===== src/rtl/record_playback_ctrl_pkg.sv =====
// record_playback_ctrl_pkg: shared state encoding and default sizing for the record/playback controller
package record_playback_ctrl_pkg;
    typedef enum logic [1:0] {IDLE, RECORD, PLAY_LOAD, PLAY_RUN} state_t;
    localparam int DEPTH_D = 8;
    localparam int DUR_W_D = 7;
    localparam int TICK_DIV_D = 100;
    function automatic int dur_max(input int w);
        return (2 ** w) - 1;
    endfunction
endpackage


===== src/rtl/record_playback_ctrl_if.sv =====
// record_playback_ctrl_if: front-panel commands and light-driver outputs of the recorder
interface record_playback_ctrl_if #(
    parameter int IDX_W = 3
);
    logic sw_in, rec_start, play_start, stop, loop_en;
    logic play_out, rec_busy, play_busy, full, play_done;
    logic [IDX_W:0] entry_count;
    modport master(
        output sw_in, rec_start, play_start, stop, loop_en,
        input play_out, rec_busy, play_busy, full, entry_count, play_done
    );
    modport slave(
        input sw_in, rec_start, play_start, stop, loop_en,
        output play_out, rec_busy, play_busy, full, entry_count, play_done
    );
endinterface


===== src/rtl/record_playback_ctrl_tick_gen.sv =====
// record_playback_ctrl_tick_gen: prescaler giving a 1-cycle tick every TICK_DIV cycles, restartable by clr
module record_playback_ctrl_tick_gen
    import record_playback_ctrl_pkg::*;
#(
    parameter int TICK_DIV = TICK_DIV_D
) (
    input  logic Div_CLK,
    input  logic Rst_n,
    input  logic clr,
    output logic tick
);
    localparam int CW = (TICK_DIV > 1) ? $clog2(TICK_DIV) : 1;
    logic [CW-1:0] cnt;
    assign tick = cnt == CW'(TICK_DIV - 1);
    always_ff @(posedge Div_CLK or negedge Rst_n) begin
        if (!Rst_n) cnt <= '0;
        else cnt <= (clr || tick) ? '0 : cnt + 1'b1;
    end
endmodule


===== src/rtl/record_playback_ctrl.sv =====
// record_playback_ctrl: timestamps switch level changes into a level/duration store and replays them on play_out
module record_playback_ctrl
    import record_playback_ctrl_pkg::*;
#(
    parameter int DEPTH = DEPTH_D,
    parameter int IDX_W = $clog2(DEPTH),
    parameter int DUR_W = DUR_W_D,
    parameter int TICK_DIV = TICK_DIV_D
) (
    input logic Div_CLK,
    input logic Rst_n,
    record_playback_ctrl_if.slave bus
);
    localparam logic [DUR_W-1:0] DUR_MAX = DUR_W'(dur_max(DUR_W));
    localparam logic [IDX_W:0] FULL_N = (IDX_W + 1)'(DEPTH);
    state_t state_q, state_d;
    logic sw_m, sw_s, sw_p, sw_edge, tick, clr, rem_z, last;
    logic [DEPTH-1:0] level_q;
    logic [DUR_W-1:0] dur_q [DEPTH];
    logic [DUR_W-1:0] rem_q;
    logic [IDX_W-1:0] cur_q, rd_q;
    logic [IDX_W:0] cnt_q;
    logic full_q, out_q, done_q, rec_q, play_q;

    assign sw_edge = sw_s != sw_p;
    assign rem_z = rem_q == '0;
    assign last = {1'b0, rd_q} == cnt_q - 1'b1;
    assign bus.play_out = out_q;
    assign bus.rec_busy = rec_q;
    assign bus.play_busy = play_q;
    assign bus.full = full_q;
    assign bus.entry_count = cnt_q;
    assign bus.play_done = done_q;

    record_playback_ctrl_tick_gen #(.TICK_DIV(TICK_DIV)) u_tick (
        .Div_CLK(Div_CLK),
        .Rst_n(Rst_n),
        .clr(clr),
        .tick(tick)
    );

    always_ff @(posedge Div_CLK or negedge Rst_n) begin
        if (!Rst_n) {sw_m, sw_s, sw_p} <= '0;
        else {sw_m, sw_s, sw_p} <= {bus.sw_in, sw_m, sw_s};
    end

    always_ff @(posedge Div_CLK or negedge Rst_n) begin
        if (!Rst_n) state_q <= IDLE;
        else state_q <= state_d;
    end

    // clr realigns the prescaler on every mode entry and on each playback wrap
    always_comb begin
        state_d = state_q;
        clr = 1'b0;
        case (state_q)
            IDLE: begin
                state_d = bus.stop ? IDLE : bus.rec_start ? RECORD :
                          (bus.play_start && cnt_q != '0) ? PLAY_LOAD : IDLE;
                clr = state_d != IDLE;
            end
            RECORD: state_d = (bus.stop || (sw_edge && cnt_q == FULL_N)) ? IDLE : RECORD;
            PLAY_LOAD: state_d = bus.stop ? IDLE : PLAY_RUN;
            PLAY_RUN: begin
                state_d = (bus.stop || (rem_z && last && !bus.loop_en)) ? IDLE : PLAY_RUN;
                clr = !bus.stop && rem_z && last && bus.loop_en;
            end
            default: state_d = IDLE;
        endcase
    end

    always_ff @(posedge Div_CLK or negedge Rst_n) begin
        if (!Rst_n) begin
            level_q <= '0;
            for (int i = 0; i < DEPTH; i++) dur_q[i] <= '0;
            rem_q <= '0;
            cur_q <= '0;
            rd_q <= '0;
            cnt_q <= '0;
            {full_q, out_q, done_q, rec_q, play_q} <= '0;
        end else begin
            rec_q <= state_d == RECORD;
            play_q <= state_d == PLAY_LOAD || state_d == PLAY_RUN;
            done_q <= 1'b0;
            if (state_q == IDLE && state_d == RECORD) begin
                full_q <= 1'b0;
                cur_q <= '0;
                level_q[0] <= sw_s;
                dur_q[0] <= '0;
                cnt_q <= (IDX_W + 1)'(1);
            end
            // a tick coinciding with an edge is credited to the entry being closed
            if (state_q == RECORD && !bus.stop) begin
                if (tick && dur_q[cur_q] != DUR_MAX) dur_q[cur_q] <= dur_q[cur_q] + 1'b1;
                if (sw_edge && cnt_q == FULL_N) full_q <= 1'b1;
                else if (sw_edge) begin
                    cur_q <= cur_q + 1'b1;
                    level_q[cur_q + 1'b1] <= sw_s;
                    dur_q[cur_q + 1'b1] <= '0;
                    cnt_q <= cnt_q + 1'b1;
                end
            end
            if (state_q == PLAY_LOAD) begin
                rd_q <= '0;
                rem_q <= dur_q[0];
                out_q <= !bus.stop && level_q[0];
            end
            if (state_q == PLAY_RUN) begin
                if (bus.stop) out_q <= 1'b0;
                else if (!rem_z) rem_q <= tick ? rem_q - 1'b1 : rem_q;
                else if (!last) begin
                    rd_q <= rd_q + 1'b1;
                    rem_q <= dur_q[rd_q + 1'b1];
                    out_q <= level_q[rd_q + 1'b1];
                end else if (bus.loop_en) begin
                    rd_q <= '0;
                    rem_q <= dur_q[0];
                    out_q <= level_q[0];
                end else begin
                    out_q <= 1'b0;
                    done_q <= 1'b1;
                end
            end
        end
    end
endmodule


===== src/flat_wrapper.sv =====
// flat-port wrapper written by rule: the top's interface ports become plain ports
module record_playback_ctrl_flat import record_playback_ctrl_pkg::*;
#(
    parameter int DEPTH = DEPTH_D,
    parameter int IDX_W = $clog2(DEPTH),
    parameter int DUR_W = DUR_W_D,
    parameter int TICK_DIV = TICK_DIV_D
)
  (Div_CLK, Rst_n, bus_sw_in, bus_rec_start, bus_play_start, bus_stop, bus_loop_en, bus_play_out, bus_rec_busy, bus_play_busy, bus_full, bus_entry_count, bus_play_done);
  record_playback_ctrl_if #(.IDX_W(IDX_W)) bus_i ();
  input logic Div_CLK;
  input logic Rst_n;
  input wire logic [$bits(bus_i.sw_in)-1:0] bus_sw_in;
  input wire logic [$bits(bus_i.rec_start)-1:0] bus_rec_start;
  input wire logic [$bits(bus_i.play_start)-1:0] bus_play_start;
  input wire logic [$bits(bus_i.stop)-1:0] bus_stop;
  input wire logic [$bits(bus_i.loop_en)-1:0] bus_loop_en;
  output wire logic [$bits(bus_i.play_out)-1:0] bus_play_out;
  output wire logic [$bits(bus_i.rec_busy)-1:0] bus_rec_busy;
  output wire logic [$bits(bus_i.play_busy)-1:0] bus_play_busy;
  output wire logic [$bits(bus_i.full)-1:0] bus_full;
  output wire logic [$bits(bus_i.entry_count)-1:0] bus_entry_count;
  output wire logic [$bits(bus_i.play_done)-1:0] bus_play_done;
  assign bus_i.sw_in = bus_sw_in;
  assign bus_i.rec_start = bus_rec_start;
  assign bus_i.play_start = bus_play_start;
  assign bus_i.stop = bus_stop;
  assign bus_i.loop_en = bus_loop_en;
  assign bus_play_out = bus_i.play_out;
  assign bus_rec_busy = bus_i.rec_busy;
  assign bus_play_busy = bus_i.play_busy;
  assign bus_full = bus_i.full;
  assign bus_entry_count = bus_i.entry_count;
  assign bus_play_done = bus_i.play_done;
  record_playback_ctrl #(.DEPTH(DEPTH), .IDX_W(IDX_W), .DUR_W(DUR_W), .TICK_DIV(TICK_DIV)) u_core (.Div_CLK(Div_CLK), .Rst_n(Rst_n), .bus(bus_i));
endmodule

===== config.mk =====
export PLATFORM = ihp-sg13g2
export DESIGN_NAME = record_playback_ctrl_flat
export DESIGN_NICKNAME = d
export VERILOG_FILES = /design/src/rtl/record_playback_ctrl_pkg.sv /design/src/rtl/record_playback_ctrl_if.sv /design/src/rtl/record_playback_ctrl_tick_gen.sv /design/src/rtl/record_playback_ctrl.sv /design/src/flat_wrapper.sv
export SDC_FILE = /design/constraint.sdc
export NUM_CORES = 1
export LEC_CHECK = 0
export BUFFER_PORTS_ARGS = -buffer_cell sg13g2_buf_2
export CAP_MARGIN = 40
export CORE_MARGIN = 20
export CORE_UTILIZATION = 45
export CTS_CLUSTER_DIAMETER = 120
export CTS_CLUSTER_SIZE = 7
export DETAILED_ROUTE_END_ITERATION = 16
export SLEW_MARGIN = 5
export SYNTH_ARGS = -nofsm -noshare
export SYNTH_HDL_FRONTEND = slang
export SYNTH_SLANG_ARGS = --single-unit

===== constraint.sdc =====
create_clock -name Div_CLK -period 2.33 [get_ports Div_CLK]
set_clock_uncertainty 0.2 [all_clocks]
set_input_delay 0.3495 -clock Div_CLK [delete_from_list [all_inputs] [get_ports Div_CLK]]
set_output_delay 0.3495 -clock Div_CLK [all_outputs]
set_load 0.05 [all_outputs]

===== ihp-sg13g2_excerpts/config.mk =====
# From ihp-sg13g2/config.mk (excerpt)
# A value set with ?= is a default, which the design's own settings replace.
export DONT_USE_CELLS += \
sg13g2_lgcp_1 \
sg13g2_sighold \
sg13g2_slgcp_1 \
sg13g2_dfrbp_2
export IO_PLACER_V ?= Metal2
export IO_PLACER_H ?= Metal3
export CORE_MARGIN ?= 17.5
export PLACE_DENSITY ?= 0.65
export MIN_ROUTING_LAYER    ?= Metal2
export MAX_ROUTING_LAYER    ?= Metal5

===== ihp-sg13g2_excerpts/tech.lef =====
# From ihp-sg13g2/lef/sg13g2_tech.lef (excerpt)
LAYER Metal1
  TYPE ROUTING ;
  DIRECTION HORIZONTAL ;
  PITCH 0.42 ;
  WIDTH 0.16 ;
END Metal1
LAYER Metal2
  TYPE ROUTING ;
  DIRECTION VERTICAL ;
  PITCH 0.48 ;
  WIDTH 0.20 ;
END Metal2
LAYER Metal3
  TYPE ROUTING ;
  DIRECTION HORIZONTAL ;
  PITCH 0.42 ;
  WIDTH 0.20 ;
END Metal3
LAYER Metal4
  TYPE ROUTING ;
  DIRECTION VERTICAL ;
  PITCH 0.48 ;
  WIDTH 0.20 ;
END Metal4
LAYER Metal5
  TYPE ROUTING ;
  DIRECTION HORIZONTAL ;
  PITCH 0.42 ;
  WIDTH 0.20 ;
END Metal5
# From ihp-sg13g2/lef/sg13g2_stdcell.lef (excerpt)
SITE CoreSite
  CLASS CORE ;
  SIZE 0.48 BY 3.78 ;
END CoreSite

===== ihp-sg13g2_excerpts/setRC.tcl =====
# From ihp-sg13g2/setRC.tcl (excerpt)
# kohm/um and pF/um, for estimates until the routed wires are extracted.
set_layer_rc -layer Metal2 -resistance 2.53519E-03 -capacitance 1.69121E-04
set_layer_rc -layer Metal3 -resistance 1.54329E-03 -capacitance 1.82832E-04
set_layer_rc -layer Metal4 -resistance 6.31424E-04 -capacitance 1.66454E-04
set_layer_rc -layer Metal5 -resistance 6.84051E-04 -capacitance 8.57431E-05
set_wire_rc -signal -resistance 2.07259E-03 -capacitance 1.73072E-04
set_wire_rc -clock -resistance 2.48603E-03 -capacitance 1.44812E-04

===== ihp-sg13g2_excerpts/cells.lib =====
/* Parts of the Liberty data used for synthesis and timing (excerpt, values as in the source).
   Cells: for some kinds of gate, the type with the most total area after synthesis of run 1. It
   also covers part of the worst setup path after synthesis of run 1. Delay tables are given for
   some arcs of that path, cut to the rows and columns near its slews and loads. Of an arc's
   conditions, only those that set its delay on the path are kept. Everything else is left out. */
/* ihp-sg13g2/lib/sg13g2_stdcell_typ_1p20V_25C.lib */
library (sg13g2_stdcell_typ_1p20V_25C) {
  delay_model : table_lookup;
  capacitive_load_unit (1,pf);
  leakage_power_unit : "1pW";
  time_unit : "1ns";
  voltage_unit : "1V";
  input_threshold_pct_fall : 50;
  input_threshold_pct_rise : 50;
  nom_temperature : 25;
  nom_voltage : 1.2;
  output_threshold_pct_fall : 50;
  output_threshold_pct_rise : 50;
  slew_lower_threshold_pct_fall : 20;
  slew_lower_threshold_pct_rise : 20;
  slew_upper_threshold_pct_fall : 80;
  slew_upper_threshold_pct_rise : 80;
  operating_conditions (sg13g2_stdcell_typ_1p20V_25C) {
    process : 1;
    temperature : 25;
    voltage : 1.2;
  }
  lu_table_template (TIMING_DELAY_7x7ds1) {
    variable_1 : input_net_transition;
    variable_2 : total_output_net_capacitance;
  }
  cell (sg13g2_a221oi_1) {
    area : 14.5152;
    pin (Y) {
      direction : "output";
      function : "!((A1*A2)+(B1*B2)+C1)";
      timing () {
        related_pin : "B2";
        timing_sense : negative_unate;
        timing_type : combinational;
        when : "(A1 * !A2 * B1 * !C1)";
        cell_rise (TIMING_DELAY_7x7ds1) {
          index_1 ("0.0186, 0.0966");
          index_2 ("0.001, 0.0234");
          values ( \
            "0.107336, 0.3069", \
            "0.136267, 0.33759" \
          );
        }
      }
    }
    pin (A1) {
      direction : "input";
      capacitance : 0.00296655;
      rise_capacitance : 0.00294125;
      fall_capacitance : 0.00299185;
    }
    pin (A2) {
      direction : "input";
      capacitance : 0.00300247;
      rise_capacitance : 0.00305076;
      fall_capacitance : 0.00295419;
    }
    pin (B1) {
      direction : "input";
      capacitance : 0.00292453;
      rise_capacitance : 0.00291621;
      fall_capacitance : 0.00293285;
    }
    pin (B2) {
      direction : "input";
      capacitance : 0.00302059;
      rise_capacitance : 0.00308525;
      fall_capacitance : 0.00295594;
    }
    pin (C1) {
      direction : "input";
      capacitance : 0.0028559;
      rise_capacitance : 0.00293337;
      fall_capacitance : 0.00277843;
    }
  }
  cell (sg13g2_buf_1) {
    area : 7.2576;
    pin (X) {
      direction : "output";
      function : "A";
      timing () {
        related_pin : "A";
        timing_sense : positive_unate;
        timing_type : combinational;
        cell_rise (TIMING_DELAY_7x7ds1) {
          index_1 ("0.0966, 0.174, 0.3294, 0.6408");
          index_2 ("0.001, 0.0234");
          values ( \
            "0.0829743, 0.149228", \
            "0.103788, 0.170779", \
            "0.132908, 0.202704", \
            "0.172056, 0.249008" \
          );
        }
      }
    }
    pin (A) {
      direction : "input";
      capacitance : 0.00226339;
      rise_capacitance : 0.00229273;
      fall_capacitance : 0.00223405;
    }
  }
  cell (sg13g2_dfrbpq_1) {
    area : 48.9888;
    cell_leakage_power : 510.516;
    pin (Q) {
      direction : "output";
      function : "IQ";
      timing () {
        related_pin : "CLK";
        timing_sense : non_unate;
        timing_type : rising_edge;
        cell_rise (TIMING_DELAY_7x7ds1) {
          index_1 ("0.0186, 0.0966, 0.174");
          index_2 ("0.039, 0.0648, 0.108");
          values ( \
            "0.264872, 0.336742, 0.456284", \
            "0.303134, 0.374646, 0.494267", \
            "0.328671, 0.400172, 0.519756" \
          );
        }
      }
    }
    pin (CLK) {
      direction : "input";
      capacitance : 0.00276968;
      rise_capacitance : 0.00296935;
      fall_capacitance : 0.00253673;
    }
    pin (D) {
      direction : "input";
      capacitance : 0.00141962;
      rise_capacitance : 0.00140953;
      fall_capacitance : 0.00142972;
    }
    pin (RESET_B) {
      direction : "input";
      capacitance : 0.00508666;
      rise_capacitance : 0.00509659;
      fall_capacitance : 0.00507838;
    }
    ff (IQ,IQN) {
      clear : "RESET_B'";
      clocked_on : "CLK";
      next_state : "D";
    }
  }
  cell (sg13g2_mux4_1) {
    area : 38.1024;
    cell_leakage_power : 464.975;
    pin (X) {
      direction : "output";
      function : "(A0*(!S0*!S1))+(A1*(S0*!S1))+(A2*(!S0*S1))+(A3*(S0*S1))";
    }
    pin (A0) {
      direction : "input";
      capacitance : 0.0027824;
      rise_capacitance : 0.00282588;
      fall_capacitance : 0.00273892;
    }
    pin (A1) {
      direction : "input";
      capacitance : 0.00275974;
      rise_capacitance : 0.00280055;
      fall_capacitance : 0.00271894;
    }
    pin (A2) {
      direction : "input";
      capacitance : 0.00278105;
      rise_capacitance : 0.0028228;
      fall_capacitance : 0.0027393;
    }
    pin (A3) {
      direction : "input";
      capacitance : 0.00284281;
      rise_capacitance : 0.00288339;
      fall_capacitance : 0.00280222;
    }
    pin (S0) {
      direction : "input";
      capacitance : 0.00824878;
      rise_capacitance : 0.00983066;
      fall_capacitance : 0.0066669;
    }
    pin (S1) {
      direction : "input";
      capacitance : 0.00501805;
      rise_capacitance : 0.0050733;
      fall_capacitance : 0.0049628;
    }
  }
  cell (sg13g2_nor3_1) {
    area : 9.072;
    pin (Y) {
      direction : "output";
      function : "!(A+B+C)";
      timing () {
        related_pin : "A";
        timing_sense : negative_unate;
        timing_type : combinational;
        cell_fall (TIMING_DELAY_7x7ds1) {
          index_1 ("0.0966, 0.174");
          index_2 ("0.001, 0.0234");
          values ( \
            "0.0590057, 0.125673", \
            "0.0774816, 0.161785" \
          );
        }
      }
    }
    pin (A) {
      direction : "input";
      capacitance : 0.00301098;
      rise_capacitance : 0.00297013;
      fall_capacitance : 0.00305182;
    }
    pin (B) {
      direction : "input";
      capacitance : 0.00302226;
      rise_capacitance : 0.00301265;
      fall_capacitance : 0.00303188;
    }
    pin (C) {
      direction : "input";
      capacitance : 0.00289876;
      rise_capacitance : 0.00297618;
      fall_capacitance : 0.00282134;
    }
  }
  cell (sg13g2_o21ai_1) {
    area : 9.072;
    cell_leakage_power : 126.64;
    pin (Y) {
      direction : "output";
      function : "!((A1+A2)*B1)";
      timing () {
        related_pin : "A1";
        timing_sense : negative_unate;
        timing_type : combinational;
        cell_fall (TIMING_DELAY_7x7ds1) {
          index_1 ("0.0186, 0.0966");
          index_2 ("0.001, 0.0234");
          values ( \
            "0.0463427, 0.141384", \
            "0.0732122, 0.176555" \
          );
        }
      }
    }
    pin (A1) {
      direction : "input";
      capacitance : 0.00337155;
      rise_capacitance : 0.00346418;
      fall_capacitance : 0.00327892;
    }
    pin (A2) {
      direction : "input";
      capacitance : 0.0033406;
      rise_capacitance : 0.00352754;
      fall_capacitance : 0.00315366;
    }
    pin (B1) {
      direction : "input";
      capacitance : 0.00320963;
      rise_capacitance : 0.00329962;
      fall_capacitance : 0.00311964;
    }
  }
  cell (sg13g2_or2_1) {
    area : 9.072;
    pin (X) {
      direction : "output";
      function : "(A+B)";
      timing () {
        related_pin : "A";
        timing_sense : positive_unate;
        timing_type : combinational;
        cell_rise (TIMING_DELAY_7x7ds1) {
          index_1 ("0.174, 0.3294, 0.6408");
          index_2 ("0.001, 0.0234");
          values ( \
            "0.117497, 0.184864", \
            "0.152188, 0.221451", \
            "0.198737, 0.275622" \
          );
        }
      }
    }
    pin (A) {
      direction : "input";
      capacitance : 0.00246875;
      rise_capacitance : 0.0024593;
      fall_capacitance : 0.00247819;
    }
    pin (B) {
      direction : "input";
      capacitance : 0.00229712;
      rise_capacitance : 0.00234896;
      fall_capacitance : 0.00224527;
    }
  }
}

# Word-level counts from Yosys, hierarchy flattened
# Index checks and enable logic that the tools add are counted.
# Widths: inputs -> output; s select.
[totals] register_bits=98 elab_cells=152
[classes] n_addsub=7 n_lt_le_gt_ge=8 n_eq_ne=12 muxes=70 n_bitwise=6 reduce_logical=25
[ops] operator="$mux 56" n=5
[ops] operator="$mux 7" n=15
[ops] operator="$and 56x56->56" n=1
[ops] operator="$bwmux 56" n=1
[ops] operator="$not 56->56" n=1
[ops] operator="$bmux 7 s3" n=2
[ops] operator="$demux 7 s3" n=2
[ops] operator="$mux 3" n=10
[ops] operator="$mux 1" n=21
[ops] operator="$mux 4" n=4
[ops] operator="$add 7x1->7 const B" n=2
[ops] operator="$logic_and 1x1->1" n=14
[ops] operator="$ge 4x4->1 const B" n=3
[ops] operator="$not 3->4" n=3
[ops] operator="$mux 2" n=5
[ops] operator="$bwmux 8" n=1
[ops] operator="$eq 2x2->1 const B" n=4
[ops] operator="$lt 3x4->1 const B" n=2
[ops] operator="$lt 4x1->1 const B" n=2
[ops] operator="$pmux 2 s4" n=1
[ops] operator="$eq 7x7->1 const B" n=1
[ops] operator="$logic_not 7->1" n=1
[ops] operator="$ne 7x7->1 const B" n=1
[ops] operator="$sub 7x1->7 const B" n=1
[ops] operator="other kinds (19)" n=25

# Depth between registers and ports, before layout
# Gate-level depths: netlist of run 1.
[logic_depth] ltp_word=17 mapped_depth=14 depth_no_buf=7

# Cells and area by module
# A second synthesis of run 1 with hierarchy kept.
[hier_totals] hier_cells=599 area_unflattened_um2=10644.7
[modules_own_cells] mod="record_playback_ctrl" n_inst=1 cells_per_inst=566 area_each_um2=10046.0 seq_area_each_um2=4409.0
[modules_own_cells] mod="record_playback_ctrl_tick_gen" n_inst=1 cells_per_inst=33 area_each_um2=598.7 seq_area_each_um2=342.9

# Least setup slack after synthesis of run 1
# Ideal clock, no wire load.
[synth_path] path_kind="reg-to-reg" from="register u_core.cnt_q[2], in the netlist u_core.bus.entry_count[2]" to="register u_core.rem_q[2]" setup_ps=125 t_arrival_ps=1447 t_required_ps=2005 path_slack_ps=558 stages_incl_launch_ff=11 period_less_slack_ps=1772 path_cell_list="dfrbpq_1 buf_1 nor3_1 and2_1 a221oi_1 or2_1 buf_2 buf_2 o21ai_1 o21ai_1 o21ai_1"
[synth_via] elab_chain_len=6
[synth_lines] item="start, declared" line="record_playback_ctrl.sv:22" source="logic [IDX_W:0] cnt_q;"
[synth_lines] item="start signal, assigned" line="record_playback_ctrl.sv:90" source="cnt_q <= (IDX_W + 1)'(1);"
[synth_lines] item="start signal, assigned" line="record_playback_ctrl.sv:100" source="cnt_q <= cnt_q + 1'b1;"
[synth_lines] item="$sub 4x1->4" line="record_playback_ctrl.sv:27" source="assign last = {1'b0, rd_q} == cnt_q - 1'b1;"
[synth_lines] item="$eq 3x4->1" line="record_playback_ctrl.sv:27"
[synth_lines] item="$mux 7" line="record_playback_ctrl.sv:111" source="else if (!last) begin"
[synth_lines] item="$mux 7" line="record_playback_ctrl.sv:110" source="else if (!rem_z) rem_q <= tick ? rem_q - 1'b1 : rem_q;"
[synth_lines] item="$mux 7" line="record_playback_ctrl.sv:109" source="if (bus.stop) out_q <= 1'b0;"
[synth_lines] item="$mux 7" line="record_playback_ctrl.sv:108" source="if (state_q == PLAY_RUN) begin"
[synth_lines] item="end signal, assigned" line="record_playback_ctrl.sv:110"
[synth_lines] item="end signal, assigned" line="record_playback_ctrl.sv:113" source="rem_q <= dur_q[rd_q + 1'b1];"
[synth_lines] item="end signal, assigned" line="record_playback_ctrl.sv:117" source="rem_q <= dur_q[0];"
[synth_lines] item="end, declared" line="record_playback_ctrl.sv:20" source="logic [DUR_W-1:0] rem_q;"
# No other way between the ends.
# A chain may end at the register's enable or synchronous reset.

# Final worst setup path of run 1
[layout_path] from="register u_core.cur_q[1]" to="register u_core.dur_q[8] (netlist name)"
[layout_via] elab_chain_len=11
[layout_lines] item="start, declared" line="record_playback_ctrl.sv:21" source="logic [IDX_W-1:0] cur_q, rd_q;"
[layout_lines] item="start signal, assigned" line="record_playback_ctrl.sv:97" source="cur_q <= cur_q + 1'b1;"
[layout_lines] item="$not 3->4 (implied by the code)" line="record_playback_ctrl.sv:94" source="if (tick && dur_q[cur_q] != DUR_MAX) dur_q[cur_q] <= dur_q[cur_q] + 1'b1;"
[layout_lines] item="$bmux 7 s3, or another cell as far along" line="record_playback_ctrl.sv:94"
[layout_lines] item="$mux 7 (implied by the code) / $logic_and 1x1->1 (equally long branches)" line="record_playback_ctrl.sv:94"
[layout_lines] item="$mux 7 (implied by the code)" line="record_playback_ctrl.sv:94"
[layout_lines] item="$add 7x1->7, or another cell as far along" line="record_playback_ctrl.sv:94"
[layout_lines] item="$bwmux 56 / $logic_and 1x1->1 (equally long branches)" line="record_playback_ctrl.sv:94"
[layout_lines] item="$mux 56" line="record_playback_ctrl.sv:94"
[layout_lines] item="$mux 56" line="record_playback_ctrl.sv:93" source="if (state_q == RECORD && !bus.stop) begin"
[layout_lines] item="$and 56x56->56 (no line)"
[layout_lines] item="$mux 56" line="record_playback_ctrl.sv:96" source="else if (sw_edge) begin"
[layout_lines] item="$mux 56 (*)" line="record_playback_ctrl.sv:95" source="if (sw_edge && cnt_q == FULL_N) full_q <= 1'b1;"
[layout_lines] item="end, declared" line="record_playback_ctrl.sv:19" source="logic [DUR_W-1:0] dur_q [DEPTH];"
# Mark *: on every way between the ends. The rest lies on a longest branch, timed or not. The select of a mux whose other input is x is not followed.

# Use of the excerpt's cells after synthesis of run 1
[synth_cells_by_type] cell="dfrbpq_1" n=97 area_um2=4751.9
[synth_cells_by_type] cell="mux4_1" n=25 area_um2=952.6
[synth_cells_by_type] cell="o21ai_1" n=73 area_um2=662.3
[synth_cells_by_type] cell="nor3_1" n=26 area_um2=235.9
[synth_cells_by_type] cell="buf_1" n=23 area_um2=166.9
[synth_cells_by_type] cell="or2_1" n=10 area_um2=90.7
[synth_cells_by_type] cell="a221oi_1" n=5 area_um2=72.6
[synth_cells_by_type] cell="types not in the excerpt (29)" n=346 area_um2=3788.2
[synth_cells_by_type] cell="total" n=605 area_um2=10721.0

# Slew, load and delay along the worst setup path after synthesis of run 1
# Ideal clock, no wire load.
[synth_path_start] path_kind="reg-to-reg" launch_clk_at_ns=0.0000
[synth_arcs] cell="dfrbpq_1" arc="CLK->Q" edge_in_out="rise->rise" input_transition_ns=0.0000 output_load_pF=0.0523 cell_delay_ns=0.2928 t_out_ns=0.2928
[synth_arcs] cell="buf_1" arc="A->X" edge_in_out="rise->rise" input_transition_ns=0.2189 output_load_pF=0.0226 cell_delay_ns=0.1776 t_out_ns=0.4704
[synth_arcs] cell="nor3_1" arc="A->Y" edge_in_out="rise->fall" input_transition_ns=0.1022 output_load_pF=0.0055 cell_delay_ns=0.0740 t_out_ns=0.5444
[synth_arcs] cell="and2_1" arc="B->X" edge_in_out="fall->fall" input_transition_ns=0.0481 output_load_pF=0.0115 cell_delay_ns=0.1017 t_out_ns=0.6461
[synth_arcs] cell="a221oi_1" arc="B2->Y" edge_in_out="fall->rise" input_transition_ns=0.0504 output_load_pF=0.0128 cell_delay_ns=0.2251 t_out_ns=0.8712
[synth_arcs] cell="or2_1" arc="A->X" edge_in_out="rise->rise" input_transition_ns=0.2280 output_load_pF=0.0027 cell_delay_ns=0.1346 t_out_ns=1.0058
[synth_arcs] cell="buf_2" arc="A->X" edge_in_out="rise->rise" input_transition_ns=0.0295 output_load_pF=0.0298 cell_delay_ns=0.1054 t_out_ns=1.1112
[synth_arcs] cell="buf_2" arc="A->X" edge_in_out="rise->rise" input_transition_ns=0.0711 output_load_pF=0.0313 cell_delay_ns=0.1281 t_out_ns=1.2393
[synth_arcs] cell="o21ai_1" arc="A1->Y" edge_in_out="rise->fall" input_transition_ns=0.0749 output_load_pF=0.0032 cell_delay_ns=0.0754 t_out_ns=1.3148
[synth_arcs] cell="o21ai_1" arc="A2->Y" edge_in_out="fall->rise" input_transition_ns=0.0445 output_load_pF=0.0033 cell_delay_ns=0.0847 t_out_ns=1.3994
[synth_arcs] cell="o21ai_1" arc="B1->Y" edge_in_out="rise->fall" input_transition_ns=0.0752 output_load_pF=0.0014 cell_delay_ns=0.0477 t_out_ns=1.4471
[synth_path_end] t_arrival_ns=1.4471 t_required_ns=2.0047 path_slack_ns=0.5576

==> impl_metrics.ini, run 1 <==
[route]
dr.pass1.iters = 4
metal4_length_mm = 1.28
vias = 4776
vias_per_cell = 7.12
wl_per_cell_um = 31.0
drcViolationCount = 0
wl_metal3_mm = 9.34
ant_nets = 0
wirelength_mm = 20.8
first_iter_violations = 288
wl_metal2_mm = 10.1

[min_path]
worstHoldStart = u_core.sw_s
min_path_type = register to register

[sta]
hold_viol = 0
worst_slew_pin_slew_ns = 0.436
finalSetupTns_ns = 0
setup_violations = 0
slew_viol_final = 0
fin_crit_ns = 2.11
rsz0062_at_grt = false
drv_fanout = 1
worst_slack_ns = 0.218
relSlewSlack_pct = 82.6
fmax_mhz = 473
min_period_over_period_pct = 90.6

[logic_synthesis]
ys_dominant_reg_cell = dfrbpq_1
ys_ff_latch = 97
yosys_warnings = 1
synth_comb_area_leader = simple AND/OR/NAND/NOR gates
synth_fp_nets = 612
synth_cell_types = 36
synth_area_um2 = 10700
synth-xor-area-share_pct = 2.57
synth_compound_area_share_pct = 12.8
syn_area_per_cell_um2 = 17.7
muxShareOfSynthArea_pct = 16.2
synthCells = 605
ys_seq_area_share_pct = 44.3
synth-simple-area-share_pct = 17.4

[placement]
io_buffer_count = 15
place_area_um2 = 10800
pre_cts_slack_ns = 0.193
hpwl_mm = 16.1
gp_congestion = 0.468

[power]
power.total_mw = 5.65
ir_drop_mv = 12.1
powerDensity_nw_per_um2 = 485
p_leak_nw = 792

[global_route]
grt_pass1_wl_mm = 32.5
grt_start_max_net_pins = 17
grt-ovfl-total = 0
grt_pass1_vias = 4804
antenna_found_initial = 0
grt_usage_pct = 7.61

[clock_network]
clk_pin_slew_worst_paths_ns = 0.03
clockBufferDepth = 2
clock_sinks = 97
cts_made_buffers = 17
cts_tree = built
clk_latency_ns = 0.30
cts_resized = 0
h-tree-depth = 4
clockRootBuffer = buf_8

[finish]
drive_gt1_share_pct = 7.60
area_delta_synth_final_pct = 8.70
design_area_um2 = 11700
utilization_pct = 50.0
antenna_cells = 0
nets = 665
fillers = 1305

[worst_setup_path]
endpoint_kind = register
arrival_ns = 2.07
cp-endpoint = u_core.dur_q[8]
r2r-end = u_core.dur_q[8]
path_class = register to register
timing.rr.start = u_core.cur_q[1]
reg2reg_slack_ns = 0.22
cp_max_fo = 8
startpoint = u_core.cur_q[1]
startpoint_type = register
worst-r2r-cell-count = 9
cp_data_required_time_ns = 2.29

[floorplanning]
fp-row-count = 40
pin_count = 16
fp.dieW_um = 194
core_area_um2 = 23300
die_area_um2 = 37800
n_tap_cell = 0
die_h_um = 194
start_util_pct = 46.0

[run_status]
status = finished, violations left
violations = fanout limit

[run]
max_cap_viol_count = 0
## cell usage in the layout (no fill, tap or decap), types with 10 or more instances in the layout
master | synthesis | routed
a21o_1 | 26 | 26
a21oi_1 | 22 | 22
and2_1 | 16 | 16
buf_1 | 23 | 60
buf_16 | 2 | 16
buf_2 | 13 | 20
dfrbpq_1 | 97 | 97
inv_1 | 24 | 39
mux2_1 | 42 | 42
mux4_1 | 25 | 25
nand2_1 | 47 | 47
nand2b_1 | 10 | 10
nand3_1 | 45 | 45
nor2_1 | 32 | 32
nor3_1 | 26 | 26
o21ai_1 | 73 | 73
or2_1 | 10 | 10
xnor2_1 | 12 | 12
## sequential cells by signal, summed over array words and instances (netlist names), 3 cells and up
signal                  count
u_core.rem_q                7
u_core.dur_q               56
u_core.u_tick.cnt           7
u_core.cur_q                3
u_core.rd_q                 3
u_core.bus.entry_count      4
u_core.level_q              8
## cells in the mapped netlist (5+ instances only)
cell	number	area share (%)
dfrbpq_1	97	44
o21ai_1	73	6.2
nand2_1	47	3.2
nand3_1	45	3.8
mux2_1	42	7.1
nor2_1	32	2.2
a21o_1	26	3.1
nor3_1	26	2.2
mux4_1	25	8.9
inv_1	24	1.2
buf_1	23	1.6
a21oi_1	22	1.9
and2_1	16	1.4
buf_2	13	1.1
xnor2_1	12	1.6
nand2b_1	10	0.85
or2_1	10	0.85
a22oi_1	7	0.71
buf_4	7	0.95
xor2_1	7	0.95
nor2b_1	6	0.51
a221oi_1	5	0.68
buf_8	5	1.1
nand3b_1	5	0.59
## cell families (layout without fill, tap and decap cells)
family,count (synthesis),count (layout)
AND/OR/NAND/NOR,212,212
AO/OA/AOI/OAI,135,135
flip-flops,97,97
buffers and inverters,74,140
multiplexers,68,68
XOR/XNOR,19,19
## critical path, cell delays in order, from the launching register on
cell and delay [ns]:
dfrbpq_1 0.33, buf_2 0.22, buf_1 0.19, mux4_1 0.17
nand2_1 0.10, or2_1 0.17, o21ai_1 0.21, buf_1 0.22
nand3_1 0.12, o21ai_1 0.06
## report_power, final
part	internal, mW	total (mW)	switching, mW
sequential	2.55	2.71	0.160
combinational	0.685	1.37	0.687
clock	1.05	1.57	0.521
## routing by layer
metal | track usage [%] | part of all wire, % | up-vias
Metal4 | 0.621 | 6.1 | 11
Metal1 | - | - | 2366
Metal3 | 12.4 | 45 | 173
Metal2 | 18.1 | 49 | 2226
Metal5 | 0 | 0.36 | -
## cell type report
cell class / count / area (um^2) / share of cell area, %
clock buffers: 17 / 749 / 6.43
flip-flops and latches: 97 / 4750 / 40.8
clock inverters: 15 / 81.6 / 0.701
multi-input cells: 434 / 5240 / 45.0
inverters: 24 / 131 / 1.12
repair buffers: 84 / 697 / 5.98
## worst min path at each step
stage	depth (start not counted)	endpoint
after global routing	2	u_core.bus.play_done
final	0	u_core.sw_p
after global placement	0	u_core.sw_s
after CTS	0	u_core.sw_p
after detailed placement	0	u_core.sw_s
after floorplan	0	u_core.sw_s
## per-stage QoR
step,std cells,hold slack [ns]
4_1_cts,669,0.0255
6_report,671,0.0272
3_5_place_dp,635,-0.00845
5_1_grt,671,0.0121
3_3_place_gp,635,-0.0142
2_1_floorplan,605,-0.0164
## timing repair
action | CTS | global route
setup buffers | 0 | 2
endpoints found under the setup margin | 0 | 1
hold endpoints to repair | 2 | 0
hold buffers | 2 | 0
No activity file was read; power rests on OpenSTA's default activity.
==> run 2: changes to the inputs <==
--- a/config.mk
+++ b/config.mk
@@ -12,6 +12,7 @@
 export CTS_CLUSTER_DIAMETER = 120
 export CTS_CLUSTER_SIZE = 7
 export DETAILED_ROUTE_END_ITERATION = 16
+export PLACE_DENSITY = 0.67
 export SLEW_MARGIN = 5
 export SYNTH_ARGS = -nofsm -noshare
 export SYNTH_HDL_FRONTEND = slang
==> run 2 against run 1 <==
Compared with the run above: the flow still finishes with violations (fanout limit); power decreased by 0.11%; first-iteration DRC count decreased by 15%; critical endpoint is now u_core.dur_q[50]; final cell count shrank 0.75%; critical path type unchanged; non-clock buffer count is 5 lower; count of clock-buffer cells in the layout unchanged; utilization down 0.27 points.
==> impl_metrics.ini, run 2 (synthesis gave the netlist of run 1 again) <==
[finish]
area_delta_synth_final_pct = 8.11
utilization_pct = 49.8
antenna_cells = 0
multi_input_area_um2 = 5240
reg_top3 = u_core.dur_q: 56 flops, u_core.level_q: 8 flops
area.sequential_um2 = 4750
nets = 660
stdcell_count = 666
final_common_cell = dfrbpq_1
largest_register_ffs = 56
drive_gt1_share_pct = 7.36
design_area_um2 = 11600
fillers = 1275
mostFrequentLayoutCells = 97 x dfrbpq_1, 73 x o21ai_1, 57 x buf_1
regMostFlops = u_core.dur_q

[worst_setup_path]
max_stage_delay_ns = 0.32
cp_max_fo = 8
endpoint_kind = register
cp_data_required_time_ns = 2.31
cp_slowest_cell = dfrbpq_1
arrival_ns = 2.17
r2r-end = u_core.dur_q[50]
startpoint_type = register
timing.rr.start = u_core.cur_q[0]
crit_top_cell = buf_1
path_cells = buf_1 > mux2_1 > mux4_1 > a221oi_1 > nor2_1 > a21oi_1 > buf_1 > nand3_1 > o21ai_1
reg2reg_slack_ns = 0.14
path_class = register to register
worst-r2r-cell-count = 9

[placement]
io_buffer_count = 15
gp_congestion = 0.455
place_area_um2 = 10700
hpwl_mm = 15.9
dp.cells = 632

[route]
wl_per_cell_um = 31.3
dr.pass1.iters = 5
vias_per_cell = 7.15
first_iter_violations = 246
ant_nets = 0
metal4_length_um = 884
wl_metal3_mm = 9.51
vias = 4765
wl_metal2_mm = 10.3
wirelength_mm = 20.9
drcViolationCount = 0

[run_status]
status = finished, violations left
violations = fanout limit

[min_path]
hold_depth = 0
worstHoldStart = u_core.sw_s
min_path_type = register to register
worstHoldEndpoint = u_core.sw_p

[floorplanning]
core_area_um2 = 23300
pin_count = 16
start_util_pct = 46.0
n_tap_cell = 0
die_h_um = 194
die_area_um2 = 37800
fp.dieW_um = 194
fp-row-count = 40

[sta]
rsz0062_at_grt = false
hold-worst-slack_ns = 0.0255
relSlewSlack_pct = 81.5
slew_viol_final = 0
setup_violations = 0
hold_viol = 0
fin_crit_ns = 2.19
worst_slew_pin_slew_ns = 0.465
min_period_over_period_pct = 94.2
drv_fanout = 1
finalSetupTns_ns = 0
fmax_mhz = 456

[clock_network]
clockBufferDepth = 2
clk_pin_slew_worst_paths_ns = 0.03
clk_latency_ns = 0.32
clockRootBuffer = buf_8
cts_made_buffers = 17
cts_tree = built
cts_resized = 0
clock_sinks = 97
h-tree-depth = 4

[global_route]
antenna_found_initial = 0
grt_start_max_net_pins = 17
grt_pass1_wl_mm = 33.0
grt_pass1_vias = 4838
grt-ovfl-total = 0
grt_usage_pct = 7.78

[power]
p_leak_nw = 805
ir_drop_mv = 15.6
power.switching_mw = 1.38
p_int_mw = 4.26
combPwrFrac_pct = 24.1
power_frac_clock_pct = 28.0
powerDensity_nw_per_um2 = 487
power_frac_seq_pct = 47.9
p_sw_share_pct = 24.5

[run]
max_cap_viol_count = 0
## run 2: cell types whose count changed in the layout (fill, tap and decap cells not counted), sizes merged
cell and change:
buf -5
## run 2: through the flow
| step | power [mW] | setup WS (ns) |
|---|---|---|
| final | 5.64 | 0.135 |
| after floorplan | 3.83 | 0.558 |
| after global placement | 4.04 | 0.252 |
| after CTS | 5.65 | 0.194 |
| after detailed placement | 4.07 | 0.194 |
| after global routing | 5.85 | 0.0541 |
## run 2: power groups by stage
stage                     Combinational (mW)  Sequential (mW)  Clock [mW]
after CTS                               1.35             2.70        1.60
after global placement                  1.33             2.71           0
after floorplan                         1.13             2.70           0
after global routing                    1.45             2.73        1.67
after detailed placement                1.34             2.72           0
final                                   1.36             2.70        1.58
## run 2: per-layer routing
metal | share of wire [%] | global-route usage (%) | up-vias
Metal4 | 4.2 | 0.119 | 8
Metal1 | - | - | 2350
Metal2 | 50 | 19.3 | 2260
Metal3 | 46 | 12.5 | 147
Metal5 | 0.68 | 0 | -
## run 2: repair_timing
action                                 CTS  global route
hold buffers                             2             0
setup buffers                            0             0
endpoints found under the hold margin    2             0
## run 2: worst max path at each step
stage / startpoint / slack, ns / endpoint / cells after the start
floorplan: u_core.bus.entry_count[2] / 0.56 / u_core.rem_q[2] / 10
global placement: u_core.cur_q[0] / 0.25 / u_core.dur_q[50] / 9
detailed placement: u_core.cur_q[0] / 0.19 / u_core.dur_q[50] / 9
CTS: u_core.cur_q[0] / 0.19 / u_core.dur_q[50] / 9
global route: u_core.cur_q[0] / 0.05 / u_core.dur_q[10] / 9
finish: u_core.cur_q[0] / 0.14 / u_core.dur_q[50] / 9
## run 2: critical path: cells and delay by family (launching register included)
family,cells,cell delay (ns)
AO/OA/AOI/OAI,3,0.44
buffers and inverters,2,0.43
flip-flops,1,0.32
multiplexers,2,0.38
AND/OR/NAND/NOR,2,0.29
## run 2: layout make-up
class                           count  area share [%]
Clock buffer                       17            6.47
Clock inverter                     15           0.704
Inverter                           24            1.13
Multi-Input combinational cell    434            45.2
Sequential cell                    97            41.0
Timing Repair Buffer               79            5.46
==> run 3: changes to the inputs <==
--- a/config.mk
+++ b/config.mk
@@ -16,4 +16,5 @@
 export SLEW_MARGIN = 5
 export SYNTH_ARGS = -nofsm -noshare
 export SYNTH_HDL_FRONTEND = slang
+export SYNTH_HIERARCHICAL = 1
 export SYNTH_SLANG_ARGS = --single-unit
==> run 3 against run 2 <==
Compared with the run above: the run still ends with fanout limit unresolved; die area decreased by 0.57%; non-clock buffer count rose by 4; critical endpoint is now u_core/dur_q[32]; cell area up 1.5%.
==> impl_metrics.ini, run 3 <==
[min_path]
min_path_type = register to register

[logic_synthesis]
synth_top_area_share_pct = 44.6
synth.area.top_cells = dfrbpq_1 45%, mux2_1 10%, mux4_1 7.9%
ys_ff_latch = 97
ys_top_cells_by_count = 97 x dfrbpq_1, 68 x o21ai_1, 60 x mux2_1
synth_top_area_cell = dfrbpq_1
synth_area_um2 = 10600
ys_seq_area_share_pct = 44.6
synth_fp_nets = 606
synthCells = 599
yosys_warnings = 5
synth.most_common_cell = dfrbpq_1
ys_dominant_reg_cell = dfrbpq_1
syn_area_per_cell_um2 = 17.8
synth_cell_types = 31

[route]
wl_per_cell_um = 31.1
first_iter_violations = 356
drcViolationCount = 0
wl_metal3_mm = 9.75
metal4_length_um = 741
ant_nets = 0
vias = 4674
dr.pass1.iters = 5
wirelength_mm = 20.8
vias_per_cell = 6.99
wl_metal2_mm = 10.3

[sta]
hold-worst-slack_ns = 0.0934
setup_violations = 0
slew_viol_final = 0
finalSetupTns_ns = 0
fin_crit_ns = 2.18
drv_fanout = 1
hold_viol = 0
worst_slew_pin_slew_ns = 0.448
fmax_mhz = 459
rsz0062_at_grt = false
min_period_over_period_pct = 93.6
relSlewSlack_pct = 82.1

[floorplanning]
die_area_um2 = 37600
n_tap_cell = 0
fp-row-count = 39
fp.dieW_um = 194
pin_count = 16
die_h_um = 194
start_util_pct = 47.0
core_area_um2 = 22600

[clock_network]
clockRootBuffer = buf_8
clk_pin_slew_worst_paths_ns = 0.03
clock_sinks = 97
clk_latency_ns = 0.30
clockBufferDepth = 2
cts_made_buffers = 17
cts_tree = built
h-tree-depth = 4

[global_route]
grt_start_max_net_pins = 17
grt-ovfl-total = 0
grt_pass1_wl_mm = 32.7
grt_pass1_vias = 4741
antenna_found_initial = 0
grt_usage_pct = 7.72

[worst_setup_path]
reg2reg_slack_ns = 0.15
crit_top_cell = buf_1
crit_buf_inv = 6
arrival_ns = 2.14
cp_slowest_cell = dfrbpq_1
path_class = register to register
endpoint_kind = register
startpoint = u_core/cur_q[2]
worst-r2r-cell-count = 14
timing.rr.start = u_core/cur_q[2]
cp-endpoint = u_core/dur_q[32]
max_stage_delay_ns = 0.29
cp_max_fo = 8
cp_data_required_time_ns = 2.29
critPathTopFamily = buffers and inverters
startpoint_type = register
worst-path-stages = 14
path_cells = buf_8 > buf_8 > buf_1 > nand2_1 > nand3_1 > a22oi_1 > nor4_2 > buf_1 > nand4_1 > buf_2 > nand4_1 > buf_1 > nand2_1 > o21ai_1
r2r-end = u_core/dur_q[32]

[run_status]
violations = fanout limit
status = finished, violations left

[power]
ir_drop_mv = 4.00
p_leak_nw = 750
powerDensity_nw_per_um2 = 449

[placement]
gp_congestion = 0.466
io_buffer_count = 15
hpwl_mm = 15.8

[finish]
drive_gt1_share_pct = 7.77
largest_register_ffs = 56
nets = 663
regMostFlops = u_core/dur_q
mostFrequentLayoutCells = 95 x dfrbpq_1, 68 x o21ai_1, 60 x mux2_1
area_delta_synth_final_pct = 10.5
final_common_cell = dfrbpq_1
reg_top3 = u_core/dur_q: 56 flops, u_core/level_q: 8 flops
antenna_cells = 0

[run]
max_cap_viol_count = 0
-- run 3: kinds of logic (layout without fill, tap and decap cells) --
group / count (synthesis) / after routing / share of synthesized area (%)
AND/OR/NAND/NOR: 229 / 229 / 19.0
multiplexers: 82 / 82 / 18.1
buffers and inverters: 60 / 130 / 5.27
flip-flops: 97 / 97 / 44.6
XOR/XNOR: 27 / 27 / 3.68
AO/OA/AOI/OAI: 104 / 104 / 9.32
-- run 3: metrics by stage --
stage | setup slack (ns) | cells | utilization (%) | area [um^2] | total power, mW
floorplan | 0.425 | 599 | - | 10600 | 3.45
global placement | 0.00431 | 631 | 47.9 | 10800 | 3.68
detailed placement | 0.0214 | 631 | 47.9 | 10800 | 3.70
CTS | 0.00374 | 665 | 51.7 | 11700 | 5.29
global route | 0.0351 | 669 | 51.9 | 11800 | 5.49
finish | 0.150 | 669 | 51.9 | 11800 | 5.29
-- run 3: power breakdown --
group | total (mW) | switching (mW) | internal (mW)
combinational | 1.06 | 0.597 | 0.464
sequential | 2.64 | 0.143 | 2.50
clock | 1.58 | 0.534 | 1.05
total | 5.29 | 1.27 | 4.01
-- run 3: how the worst min path moves through the flow --
stage	start	end	slack (ns)	cells after the start
after global placement	u_core/sw_m	u_core/sw_s	-0.02	0
after CTS	u_core/bus.full	u_core/bus.full	0.09	2
final	u_core/bus.full	u_core/bus.full	0.09	2
after global routing	u_core/bus.full	u_core/bus.full	0.1	2
after floorplan	u_core/sw_m	u_core/sw_s	-0.02	0
after detailed placement	u_core/sw_m	u_core/sw_s	-0.02	0
-- run 3: per-layer routing --
layer	track usage (%)	part of all wire (%)	vias to the layer above
Metal3	13.1	47	143
Metal4	0.108	3.6	4
Metal2	18.2	49	2198
Metal1	-	-	2329
Metal5	0	0.20	-
-- run 3: layout make-up --
type | instances | area (um^2)
Clock inverter | 15 | 81.6
Inverter | 15 | 81.6
Fill cell | 1257 | 10900
Multi-Input combinational cell | 442 | 5330
Clock buffer | 17 | 749
Sequential cell | 97 | 4760
Timing Repair Buffer | 83 | 758
-- run 3: repair_timing --
action	4_1_cts	5_1_grt
endpoints found under the hold margin	2	0
gates resized for setup	0	3
setup buffers	0	4
hold buffers	2	0
setup endpoints to repair	0	31
-- run 3: worst register-to-register path: cells and delay by family (launching register included) --
family,cells,stage delay [ns]
buffers and inverters,6,0.83
and+or+nand+nor,6,0.56
DFF,1,0.29
AOI/OAI and AO/OA,2,0.17
